Note: the PDK is modified. The flow below ran on IHP SG13G2 with a modified .lib file, in which the cells' delays, pin capacitances and power were randomly rescaled. The results are therefore not those of the original IHP SG13G2. The other PDK files (.lef, .gds, wire RC) are unchanged.

===== config.mk =====
export PLATFORM = ihp-sg13g2
export DESIGN_NAME = lockable_bank_arbiter
export DESIGN_NICKNAME = d
export VERILOG_FILES = /design/src/rtl/lockable_bank_arbiter.sv
export SDC_FILE = /design/constraint.sdc
export NUM_CORES = 1
export LEC_CHECK = 0
export CORE_MARGIN = 35
export CORE_UTILIZATION = 49
export DETAILED_ROUTE_END_ITERATION = 7
export DONT_BUFFER_PORTS = 1
export LIB_FILES = /design/modified/sg13g2_stdcell_typ_1p20V_25C.lib
export PLACE_DENSITY = 0.69
export REMOVE_ABC_BUFFERS = 1
export SLEW_MARGIN = 10
export SYNTH_ARGS = -nofsm -noshare
export SYNTH_HDL_FRONTEND = slang
export SYNTH_SLANG_ARGS = --single-unit

===== constraint.sdc =====
create_clock -name clk -period 0.9 [get_ports clk]
set_clock_uncertainty 0.05 [all_clocks]
set_input_delay 0.09 -clock clk [delete_from_list [all_inputs] [get_ports clk]]
set_output_delay 0.09 -clock clk [all_outputs]
set_load 0.03 [all_outputs]

===== src/rtl/lockable_bank_arbiter.sv =====
// lockable_bank_arbiter: round-robin shared access to a bank of sticky-lock config registers
module lockable_bank_arbiter #(
  parameter int NUM_REQ  = 2,
  parameter int NUM_REGS = 4,
  parameter int DW       = 8,
  parameter int AW       = $clog2(NUM_REGS)
) (
  input  logic                   clk,
  input  logic                   rst_n,
  input  logic [NUM_REQ-1:0]     req,
  input  logic [2*NUM_REQ-1:0]   req_op,
  input  logic [AW*NUM_REQ-1:0]  req_addr,
  input  logic [DW*NUM_REQ-1:0]  req_wdata,
  input  logic                   lock_all,
  output logic [NUM_REQ-1:0]     gnt,
  output logic [NUM_REQ-1:0]     ack,
  output logic                   resp_err,
  output logic [DW-1:0]          resp_rdata,
  output logic [DW*NUM_REGS-1:0] reg_q,
  output logic [NUM_REGS-1:0]    lock_q
);
  localparam int RW = $clog2(NUM_REQ);
  typedef enum logic [1:0] {IDLE, EXEC, RESP} state_t;
  state_t state, state_d;
  logic phase, grant, apply, wr_blk, wr_ok;
  logic [RW-1:0] rr_ptr, win, start, nxt_ptr, off, pick;
  logic [RW:0] sum;
  logic [NUM_REQ-1:0] dbl;
  logic [1:0] op;
  logic [AW-1:0] addr;
  logic [DW-1:0] wdata;
  logic [1:0] op_a [NUM_REQ];
  logic [AW-1:0] addr_a [NUM_REQ];
  logic [DW-1:0] wd_a [NUM_REQ];
  logic [DW-1:0] regs [NUM_REGS];
  for (genvar g = 0; g < NUM_REQ; g++) begin : g_req
    assign op_a[g]   = req_op[2*g +: 2];
    assign addr_a[g] = req_addr[AW*g +: AW];
    assign wd_a[g]   = req_wdata[DW*g +: DW];
  end
  for (genvar g = 0; g < NUM_REGS; g++) begin : g_reg
    assign reg_q[DW*g +: DW] = regs[g];
  end
  // Rotate requests so the search starts at the pointer; in RESP the pointer update is still pending.
  always_comb begin
    nxt_ptr = (win == RW'(NUM_REQ-1)) ? '0 : win + 1'b1;
    start = (state == RESP) ? nxt_ptr : rr_ptr;
    dbl = NUM_REQ'({req, req} >> start);
    off = '0;
    for (int j = NUM_REQ-1; j >= 0; j--) if (dbl[j]) off = RW'(j);
    sum = {1'b0, start} + {1'b0, off};
    pick = (sum >= (RW+1)'(NUM_REQ)) ? RW'(sum - (RW+1)'(NUM_REQ)) : sum[RW-1:0];
    grant = (state != EXEC) && |req;
    apply = (state == EXEC) && phase;
    wr_blk = lock_q[addr] | lock_all;
    wr_ok = op[0] & ~wr_blk;
    state_d = grant ? EXEC : (state == RESP) ? IDLE : apply ? RESP : state;
  end
  always_ff @(posedge clk or negedge rst_n) begin
    if (!rst_n) begin
      state <= IDLE;
      phase <= 1'b0;
      rr_ptr <= '0;
      win <= '0;
      op <= '0;
      addr <= '0;
      wdata <= '0;
      gnt <= '0;
      ack <= '0;
      resp_err <= 1'b0;
      resp_rdata <= '0;
      lock_q <= '0;
      for (int i = 0; i < NUM_REGS; i++) regs[i] <= '0;
    end else begin
      state <= state_d;
      phase <= (state == EXEC) & ~phase;
      if (grant) begin
        win <= pick;
        op <= op_a[pick];
        addr <= addr_a[pick];
        wdata <= wd_a[pick];
      end
      gnt <= grant ? NUM_REQ'(1) << pick : (state == RESP) ? '0 : gnt;
      if (state == RESP) rr_ptr <= nxt_ptr;
      ack <= apply ? NUM_REQ'(1) << win : '0;
      resp_err <= apply & op[0] & wr_blk;
      resp_rdata <= apply ? regs[addr] : '0;
      if (apply & wr_ok) regs[addr] <= wdata;
      lock_q <= lock_all ? '1 : (apply & op[1]) ? lock_q | (NUM_REGS'(1) << addr) : lock_q;
    end
  end
endmodule


===== ihp-sg13g2_excerpts/config.mk =====
# Some lines of ihp-sg13g2/config.mk
# The design's config.mk overrides what is set with ?=.
export DONT_USE_CELLS += \
sg13g2_lgcp_1 \
sg13g2_sighold \
sg13g2_slgcp_1 \
sg13g2_dfrbp_2
export IO_PLACER_V ?= Metal2
export IO_PLACER_H ?= Metal3
export MIN_ROUTING_LAYER    ?= Metal2
export MAX_ROUTING_LAYER    ?= Metal5

===== ihp-sg13g2_excerpts/tech.lef =====
# Some lines of ihp-sg13g2/lef/sg13g2_tech.lef
LAYER Metal2
  TYPE ROUTING ;
  DIRECTION VERTICAL ;
  PITCH 0.48 ;
  WIDTH 0.20 ;
END Metal2
LAYER Metal3
  TYPE ROUTING ;
  DIRECTION HORIZONTAL ;
  PITCH 0.42 ;
  WIDTH 0.20 ;
END Metal3
LAYER Metal4
  TYPE ROUTING ;
  DIRECTION VERTICAL ;
  PITCH 0.48 ;
  WIDTH 0.20 ;
END Metal4
LAYER Metal5
  TYPE ROUTING ;
  DIRECTION HORIZONTAL ;
  PITCH 0.42 ;
  WIDTH 0.20 ;
END Metal5
# Some lines of ihp-sg13g2/lef/sg13g2_stdcell.lef
SITE CoreSite
  CLASS CORE ;
  SIZE 0.48 BY 3.78 ;
END CoreSite

===== ihp-sg13g2_excerpts/setRC.tcl =====
# Some lines of ihp-sg13g2/setRC.tcl
# Resistance in kohm and capacitance in pF, per um of wire. Final timing uses extracted values instead.
set_layer_rc -layer Metal2 -resistance 2.53519E-03 -capacitance 1.69121E-04
set_layer_rc -layer Metal3 -resistance 1.54329E-03 -capacitance 1.82832E-04
set_layer_rc -layer Metal4 -resistance 6.31424E-04 -capacitance 1.66454E-04
set_layer_rc -layer Metal5 -resistance 6.84051E-04 -capacitance 8.57431E-05
set_wire_rc -signal -resistance 2.07259E-03 -capacitance 1.73072E-04
set_wire_rc -clock -resistance 2.48603E-03 -capacitance 1.44812E-04

===== ihp-sg13g2_excerpts/modified/cells.lib =====
/* modified .lib: these are not the original PDK's values */
/* Excerpt of the modified library that the flow read. Cells: for some kinds of gate, the type with
   the most total area after synthesis. Some cells of the worst setup path after layout are
   included. Delay tables are given for some arcs of that path, cut to the rows and columns near its
   slews and loads. Of an arc's conditions, only those that set its delay on the path are kept. The
   other tables are samples, cut to their first index points. Other cells, attributes and tables are
   omitted. */
/* /design/modified/sg13g2_stdcell_typ_1p20V_25C.lib (modified) */
library (sg13g2_stdcell_typ_1p20V_25C) {
  delay_model : table_lookup;
  capacitive_load_unit (1,pf);
  leakage_power_unit : "1pW";
  time_unit : "1ns";
  voltage_unit : "1V";
  nom_voltage : 1.2;
  power_lut_template (POWER_7x7ds1) {
    variable_1 : input_transition_time;
    variable_2 : total_output_net_capacitance;
  }
  lu_table_template (TIMING_DELAY_7x7ds1) {
    variable_1 : input_net_transition;
    variable_2 : total_output_net_capacitance;
  }
  power_lut_template (passive_POWER_7x1ds1) {
    variable_1 : input_transition_time;
  }
  cell (sg13g2_a21o_1) {
    area : 12.7008;
    cell_leakage_power : 71.2332;
    pin (X) {
      direction : "output";
      function : "((A1*A2)+B1)";
      timing () {
        related_pin : "A1";
        timing_sense : positive_unate;
        timing_type : combinational;
        cell_rise (TIMING_DELAY_7x7ds1) {
          index_1 ("0.0186, 0.0966");
          index_2 ("0.001, 0.0234, 0.039");
          values ( \
            "0.0864225, 0.162062, 0.209156", \
            "0.124808, 0.200581, 0.247653" \
          );
        }
      }
    }
    pin (A1) {
      direction : "input";
      capacitance : 0.00312522;
    }
    pin (A2) {
      direction : "input";
      capacitance : 0.00322844;
    }
    pin (B1) {
      direction : "input";
      capacitance : 0.00302637;
    }
  }
  cell (sg13g2_and2_1) {
    area : 9.072;
    cell_leakage_power : 63.3006;
    pin (X) {
      direction : "output";
      function : "(A*B)";
      timing () {
        related_pin : "A";
        timing_sense : positive_unate;
        timing_type : combinational;
        cell_rise (TIMING_DELAY_7x7ds1) {
          index_1 ("0.0186, 0.0966");
          index_2 ("0.001, 0.0234");
          values ( \
            "0.0424304, 0.0864525", \
            "0.0630318, 0.107677" \
          );
        }
      }
    }
    pin (A) {
      direction : "input";
      capacitance : 0.00300022;
    }
    pin (B) {
      direction : "input";
      capacitance : 0.00299262;
    }
  }
  cell (sg13g2_buf_1) {
    area : 7.2576;
    cell_leakage_power : 71.7061;
    pin (X) {
      direction : "output";
      function : "A";
    }
    pin (A) {
      direction : "input";
      capacitance : 0.00224076;
    }
  }
  cell (sg13g2_buf_4) {
    area : 14.5152;
    pin (X) {
      direction : "output";
      function : "A";
      timing () {
        related_pin : "A";
        timing_sense : positive_unate;
        timing_type : combinational;
        cell_fall (TIMING_DELAY_7x7ds1) {
          index_1 ("0.0186, 0.0966");
          index_2 ("0.001, 0.0936");
          values ( \
            "0.0387157, 0.0785205", \
            "0.061904, 0.102334" \
          );
        }
      }
    }
    pin (A) {
      direction : "input";
      capacitance : 0.00366513;
    }
  }
  cell (sg13g2_dfrbpq_1) {
    area : 48.9888;
    cell_leakage_power : 301.204;
    pin (Q) {
      direction : "output";
      function : "IQ";
    }
    pin (CLK) {
      direction : "input";
      capacitance : 0.00304665;
      internal_power () {
        rise_power (passive_POWER_7x1ds1) {
          index_1 ("0.0186, 0.0966, 0.174");
          values ( \
            "0.0124829, 0.0120464, 0.0120762" \
          );
        }
      }
    }
    pin (D) {
      direction : "input";
      capacitance : 0.00156158;
    }
    pin (RESET_B) {
      direction : "input";
      capacitance : 0.00559533;
    }
    ff (IQ,IQN) {
      clear : "RESET_B'";
      clocked_on : "CLK";
      next_state : "D";
    }
  }
  cell (sg13g2_dfrbpq_2) {
    area : 50.8032;
    pin (Q) {
      direction : "output";
      function : "IQ";
      timing () {
        related_pin : "CLK";
        timing_sense : non_unate;
        timing_type : rising_edge;
        cell_rise (TIMING_DELAY_7x7ds1) {
          index_1 ("0.0186, 0.0966");
          index_2 ("0.001, 0.0468");
          values ( \
            "0.159105, 0.227283", \
            "0.194777, 0.262946" \
          );
        }
      }
    }
    pin (CLK) {
      direction : "input";
      capacitance : 0.00305697;
    }
    pin (D) {
      direction : "input";
      capacitance : 0.00156561;
    }
    pin (RESET_B) {
      direction : "input";
      capacitance : 0.00564379;
    }
    ff (IQ,IQN) {
      clear : "RESET_B'";
      clocked_on : "CLK";
      next_state : "D";
    }
  }
  cell (sg13g2_inv_1) {
    area : 5.4432;
    cell_leakage_power : 50.4026;
    pin (Y) {
      direction : "output";
      function : "!(A)";
      timing () {
        related_pin : "A";
        timing_sense : negative_unate;
        timing_type : combinational;
        cell_rise (TIMING_DELAY_7x7ds1) {
          index_1 ("0.0186, 0.0966");
          index_2 ("0.001, 0.0234, 0.039");
          values ( \
            "0.0207703, 0.0857459, 0.129418", \
            "0.0402317, 0.128653, 0.174065" \
          );
        }
      }
    }
    pin (A) {
      direction : "input";
      capacitance : 0.00255203;
    }
  }
  cell (sg13g2_mux2_1) {
    area : 18.144;
    cell_leakage_power : 118.243;
    pin (X) {
      direction : "output";
      function : "(!S*A0)+(S*A1)";
      timing () {
        related_pin : "S";
        timing_sense : negative_unate;
        timing_type : combinational;
        when : "(A0 * !A1)";
        cell_rise (TIMING_DELAY_7x7ds1) {
          index_1 ("0.0186, 0.0966");
          index_2 ("0.001, 0.0234, 0.039");
          values ( \
            "0.122496, 0.195892, 0.242196", \
            "0.157795, 0.231302, 0.27762" \
          );
        }
      }
      internal_power () {
        related_pin : "S";
        rise_power (POWER_7x7ds1) {
          index_1 ("0.0186, 0.0966, 0.174");
          index_2 ("0.001, 0.0234, 0.039");
          values ( \
            "0.015249, 0.0158884, 0.0159346", \
            "0.0150955, 0.0157025, 0.0158006", \
            "0.0150431, 0.0155311, 0.0156346" \
          );
        }
      }
    }
    pin (A0) {
      direction : "input";
      capacitance : 0.00264152;
    }
    pin (A1) {
      direction : "input";
      capacitance : 0.00274038;
    }
    pin (S) {
      direction : "input";
      capacitance : 0.00479779;
    }
  }
  cell (sg13g2_nand3_1) {
    area : 9.072;
    cell_leakage_power : 46.2079;
    pin (Y) {
      direction : "output";
      function : "!(A*B*C)";
      internal_power () {
        related_pin : "C";
        rise_power (POWER_7x7ds1) {
          index_1 ("0.0186, 0.0966, 0.174");
          index_2 ("0.001, 0.0234, 0.039");
          values ( \
            "0.003283, 0.00329964, 0.00324434", \
            "0.00298663, 0.0031507, 0.00314261", \
            "0.00307023, 0.00307197, 0.00311634" \
          );
        }
      }
    }
    pin (A) {
      direction : "input";
      capacitance : 0.00316775;
    }
    pin (B) {
      direction : "input";
      capacitance : 0.00331044;
    }
    pin (C) {
      direction : "input";
      capacitance : 0.00327709;
    }
  }
  cell (sg13g2_nand4_1) {
    area : 10.8864;
    pin (Y) {
      direction : "output";
      function : "!(A*B*C*D)";
      timing () {
        related_pin : "B";
        timing_sense : negative_unate;
        timing_type : combinational;
        cell_fall (TIMING_DELAY_7x7ds1) {
          index_1 ("0.0186, 0.0966");
          index_2 ("0.001, 0.0234");
          values ( \
            "0.0562663, 0.196866", \
            "0.0767126, 0.222168" \
          );
        }
      }
    }
    pin (A) {
      direction : "input";
      capacitance : 0.00315813;
    }
    pin (B) {
      direction : "input";
      capacitance : 0.00331137;
    }
    pin (C) {
      direction : "input";
      capacitance : 0.00333198;
    }
    pin (D) {
      direction : "input";
      capacitance : 0.00329927;
    }
  }
  cell (sg13g2_nor2_1) {
    area : 7.2576;
    cell_leakage_power : 53.9003;
    pin (Y) {
      direction : "output";
      function : "!(A+B)";
    }
    pin (A) {
      direction : "input";
      capacitance : 0.00328393;
    }
    pin (B) {
      direction : "input";
      capacitance : 0.00315258;
    }
  }
  cell (sg13g2_nor3_2) {
    area : 16.3296;
    pin (Y) {
      direction : "output";
      function : "!(A+B+C)";
      timing () {
        related_pin : "C";
        timing_sense : negative_unate;
        timing_type : combinational;
        cell_rise (TIMING_DELAY_7x7ds1) {
          index_1 ("0.0186, 0.0966");
          index_2 ("0.001, 0.0468");
          values ( \
            "0.0337975, 0.185074", \
            "0.050755, 0.206472" \
          );
        }
      }
    }
    pin (A) {
      direction : "input";
      capacitance : 0.00622047;
    }
    pin (B) {
      direction : "input";
      capacitance : 0.00621194;
    }
    pin (C) {
      direction : "input";
      capacitance : 0.0060176;
    }
  }
  cell (sg13g2_o21ai_1) {
    area : 9.072;
    cell_leakage_power : 77.2504;
    pin (Y) {
      direction : "output";
      function : "!((A1+A2)*B1)";
      timing () {
        related_pin : "A1";
        timing_sense : negative_unate;
        timing_type : combinational;
        cell_rise (TIMING_DELAY_7x7ds1) {
          index_1 ("0.0186, 0.0966, 0.174");
          index_2 ("0.001, 0.0234");
          values ( \
            "0.0688467, 0.230336", \
            "0.0982087, 0.263713", \
            "0.117301, 0.292278" \
          );
        }
      }
    }
    pin (A1) {
      direction : "input";
      capacitance : 0.00340527;
    }
    pin (A2) {
      direction : "input";
      capacitance : 0.00337401;
    }
    pin (B1) {
      direction : "input";
      capacitance : 0.00324173;
    }
  }
  cell (sg13g2_or2_1) {
    area : 9.072;
    cell_leakage_power : 62.0433;
    pin (X) {
      direction : "output";
      function : "(A+B)";
      timing () {
        related_pin : "A";
        timing_sense : positive_unate;
        timing_type : combinational;
        cell_rise (TIMING_DELAY_7x7ds1) {
          index_1 ("0.0186, 0.0966, 0.174");
          index_2 ("0.001, 0.0234, 0.039");
          values ( \
            "0.040584, 0.0880855, 0.119357", \
            "0.0673419, 0.11522, 0.14653", \
            "0.0845978, 0.133102, 0.164382" \
          );
        }
      }
    }
    pin (A) {
      direction : "input";
      capacitance : 0.00241938;
    }
    pin (B) {
      direction : "input";
      capacitance : 0.00225118;
    }
  }
}

# results with the modified .lib
== The excerpt's cells in the synthesized netlist ==
Instances and area
  dfrbpq_1: count 66, area of all instances 3233.3 µm²
  mux2_1: count 34, area of all instances 616.9 µm²
  nand3_1: count 37, area of all instances 335.7 µm²
  and2_1: count 14, area of all instances 127.0 µm²
  nor2_1: count 11, area of all instances 79.8 µm²
  buf_1: count 10, area of all instances 72.6 µm²
  o21ai_1: count 7, area of all instances 63.5 µm²
  buf_4: count 4, area of all instances 58.1 µm²
  nand4_1: count 4, area of all instances 43.5 µm²
  nor3_2: count 2, area of all instances 32.7 µm²
  a21o_1: count 2, area of all instances 25.4 µm²
  inv_1: count 3, area of all instances 16.3 µm²
  or2_1: count 1, area of all instances 9.1 µm²
  types not in the excerpt (11): count 43, area of all instances 644.0 µm²
  all cells: count 238, area of all instances 5357.8 µm²

== Slew, load and delay along the final worst setup path ==
Extracted parasitics: loads include the wires, and delays are computed at the effective capacitance, not at the whole load.
Launch
  path kind: register to register
  clock arrival at the launching flip-flop: 0.1893 ns
Arcs
  dfrbpq_2: arc CLK to Q, transitions rise to rise, input wire delay 0.0000 ns, input slew 0.0182 ns, load capacitance 0.0102 pF, arc delay 0.1726 ns, output arrival 0.3619 ns
  buf_2: arc A to X, transitions rise to rise, input wire delay 0.0001 ns, input slew 0.0333 ns, load capacitance 0.0144 pF, arc delay 0.0518 ns, output arrival 0.4138 ns
  mux2_1: arc S to X, transitions rise to fall, input wire delay 0.0002 ns, input slew 0.0248 ns, load capacitance 0.0068 pF, arc delay 0.1679 ns, output arrival 0.5819 ns
  nor3_2: arc C to Y, transitions fall to rise, input wire delay 0.0001 ns, input slew 0.0472 ns, load capacitance 0.0129 pF, arc delay 0.0797 ns, output arrival 0.6616 ns
  nand4_1: arc B to Y, transitions rise to fall, input wire delay 0.0000 ns, input slew 0.0839 ns, load capacitance 0.0052 pF, arc delay 0.1004 ns, output arrival 0.7621 ns
  buf_4: arc A to X, transitions fall to fall, input wire delay 0.0000 ns, input slew 0.0844 ns, load capacitance 0.0629 pF, arc delay 0.0842 ns, output arrival 0.8464 ns
  mux2_1: arc S to X, transitions fall to rise, input wire delay 0.0015 ns, input slew 0.0394 ns, load capacitance 0.0035 pF, arc delay 0.1399 ns, output arrival 0.9878 ns
At the end point
  arrival time: 0.9879 ns
  data required time: 0.9261 ns
  setup slack: -0.0618 ns

# results with the modified .lib
==> impl_metrics.tcl <==
set metrics [dict create \
    status "complete, but fails checks" \
    violations "max-fanout violations, negative setup slack" \
    synth.distinct_cells 24 \
    firstDrtPassIters 4 \
    ys_seq_area_share_pct 60.3 \
    yosysTopAreaCell "dfrbpq_1" \
    start_util_pct 52.3 \
    io_buffers 0 \
    num_vias 2217 \
    min_period_over_period_pct 107 \
    area_growth_pct 29.0 \
    fin_setup_tns_ns -1.79 \
    final.min_clock_period_ns 0.962 \
    finalHoldViolations 0 \
    tap_cells 0 \
    track_usage_pct 5.55 \
    clock_latency_ns 0.19 \
    overflow 0 \
    dr.first_iter.drc_count 151 \
    power.leakage_uw 0.169 \
    h-tree-depth 4 \
    avgRoutedWirePerCell_um 35.6 \
    max_freq_mhz 1040 \
    grt_pass1_vias 2254 \
    hold_path_class "input pin to asynchronous set/reset pin" \
    end_kind "flop" \
    coreArea_um2 10200 \
    r2r_slack_ns -0.06 \
    fp-row-count 26 \
    yosysWarnings 1 \
    fin_nets 371 \
    worst_pin_slew_ns 0.178 \
    yosysTopAreaCellShare_pct 60.3 \
    die_w_um 175 \
    setup_violations 36 \
    io_pins 78 \
    viasPerCell 6.26 \
    reg2reg_to "reg_q[2]" \
    synth_area_per_cell_um2 22.5 \
    powerDensity_nw_per_um2 1530 \
    clockRootBuffer "buf_4" \
    place.gp.congestion 0.551 \
    rsz0062_at_grt "yes" \
    multi_input_area_um2 1940 \
    slew_headroom_pct 92.9 \
    cts_buffers 17 \
    grt_pass1_wl_um 18000 \
    cts_tree "built" \
    ys_ff_latch 66 \
    yosys-top-cells-area "dfrbpq_1 60%, mux2_1 12%, nand3_1 6.3%, mux4_1 5.7%, and2_1 2.4%" \
    crit_type "flop to flop" \
    stdcell_count 354 \
    drv_fanout 3 \
    hpwl_um 9360 \
    drv_cap 0 \
    ff2ff_path_depth 6 \
    drc 0 \
    diodes 0 \
    grt_max_degree 67 \
    setup_ws_ns -0.0618 \
    r2r_start "addr[0]" \
    path_clk_slew_ns 0.02 \
    syn-cell-area_um2 5360 \
    layout-drive-gt1-share_pct 15.0 \
    regArea_um2 3240 \
    syn_inst 238 \
    dieArea_um2 30500 \
    fill_cells 445 \
    dp.cells 287 \
    clkSinkCount 66 \
    antenna_found_initial 0 \
    die_h_um 175 \
    clockBufferDepth 2 \
    finalWirelength_um 12600 \
    slew_viol_final 0 \
    cp.arrival_ns 0.99 \
    setup.worst_path.start_class "flop" \
    vdd_ir_drop_max_v 0.0205 \
    cp_data_required_time_ns 0.93 \
    path_max_fanout 8 \
    ant_nets 0 \
]
[layer usage]
metal	up-vias	part of all wire [%]	wire length, µm	track usage (%)
Metal4	0	1.9	235	0.0142
Metal1	1129	-	-	-
Metal3	39	46	5760	9.05
Metal5	-	0	0	0
Metal2	1049	52	6620	13.6
[stage by stage]
step	total power, µW	setup WS (ns)	cell area (µm²)	utilization (%)	hold WS [ns]
6_report	10600	-0.0618	6910	67.5	0.0275
5_1_grt	10900	-0.121	6910	67.5	0.0320
4_1_cts	10500	-0.0697	6800	66.4	0.000388
3_5_place_dp	7450	-0.109	5730	56.0	0.145
3_3_place_gp	7410	-0.0533	5730	56.0	0.140
2_1_floorplan	6870	-0.564	5180	-	0.132
[cell usage after synthesis]
cell type	count
a21o_1	2
a21oi_1	1
a22oi_1	2
and2_1	14
and3_1	2
buf_1	10
buf_16	1
buf_4	4
dfrbpq_1	66
inv_1	3
mux2_1	34
mux4_1	8
nand2_1	17
nand2b_1	3
nand3_1	37
nand3b_1	1
nand4_1	4
nor2_1	11
nor2b_1	6
nor3_1	1
nor3_2	2
nor4_1	1
o21ai_1	7
or2_1	1
[registers in the layout, indices dropped and copies added (netlist names)]
name	count
reg_q	32
resp_rdata	8
wdata	8
lock_q	4
ack	2
addr	2
gnt	2
op	2
state	2
phase	1
resp_err	1
rr_ptr	1
win	1
[layout by cell type, fill, tap and decap left out]
cell	n
nand2_2	1
dfrbpq_2	1
buf_16	1
nor4_1	1
mux4_1	8
mux2_1	34
buf_2	9
buf_1	53
nor2b_1	6
a22oi_1	2
nor2_1	11
buf_8	19
nor3_2	2
nand2_1	16
dfrbpq_1	65
buf_4	19
nand2b_1	3
nand4_1	4
nand3b_1	1
nand3_1	37
nor3_1	1
a21o_1	2
and2_1	14
inv_1	3
and3_1	1
or2_1	1
and3_2	1
dlygate4sd3_1	30
a21oi_1	1
o21ai_1	7
[worst max path at each step]
stage                       start             to  slack [ns]  cells after the start
after floorplan           addr[0]       reg_q[0]       -0.56                      4
after global placement    addr[0]  resp_rdata[5]       -0.05                      4
after global routing      addr[0]      reg_q[13]       -0.12                      6
after CTS                 addr[0]      reg_q[31]       -0.07                      5
final                     addr[0]       reg_q[2]       -0.06                      6
after detailed placement  addr[0]  resp_rdata[2]       -0.11                      4
[logic make-up after synthesis]
| logic type | Yosys count | share of synthesized area (%) |
|---|---|---|
| and+or+nand+nor | 100 | 16.6 |
| DFF | 66 | 60.3 |
| muxes | 42 | 17.2 |
| buffers and inverters | 18 | 3.59 |
| AOI/OAI and AO/OA | 12 | 2.23 |
[where the power goes]
part	total [µW]	internal, µW	switching (µW)
combinational	2160	1290	873
clock	2940	2050	883
sequential	5480	5150	332
[area by class of cell]
type | instances | share of cell area (%)
clock buffers | 31 | 8.61
inverters | 3 | 0.236
multi-input cells | 154 | 28.0
flip-flops and latches | 66 | 46.8
repair buffers | 100 | 16.4
[critical path: stages, from the launching register on]
cell and delay (ns):
dfrbpq_2 0.17, buf_2 0.05, mux2_1 0.17, nor3_2 0.08, nand4_1 0.10, buf_4 0.08, mux2_1 0.14
[timing repair]
action | CTS | global route
hold endpoints to repair | 18 | 5
hold buffers | 28 | 3
endpoints found under the setup margin | 36 | 51
resized for setup | 2 | 5
setup buffers | 2 | 3
pin swaps | 2 | 5
(Power assumes the default switching activity.)
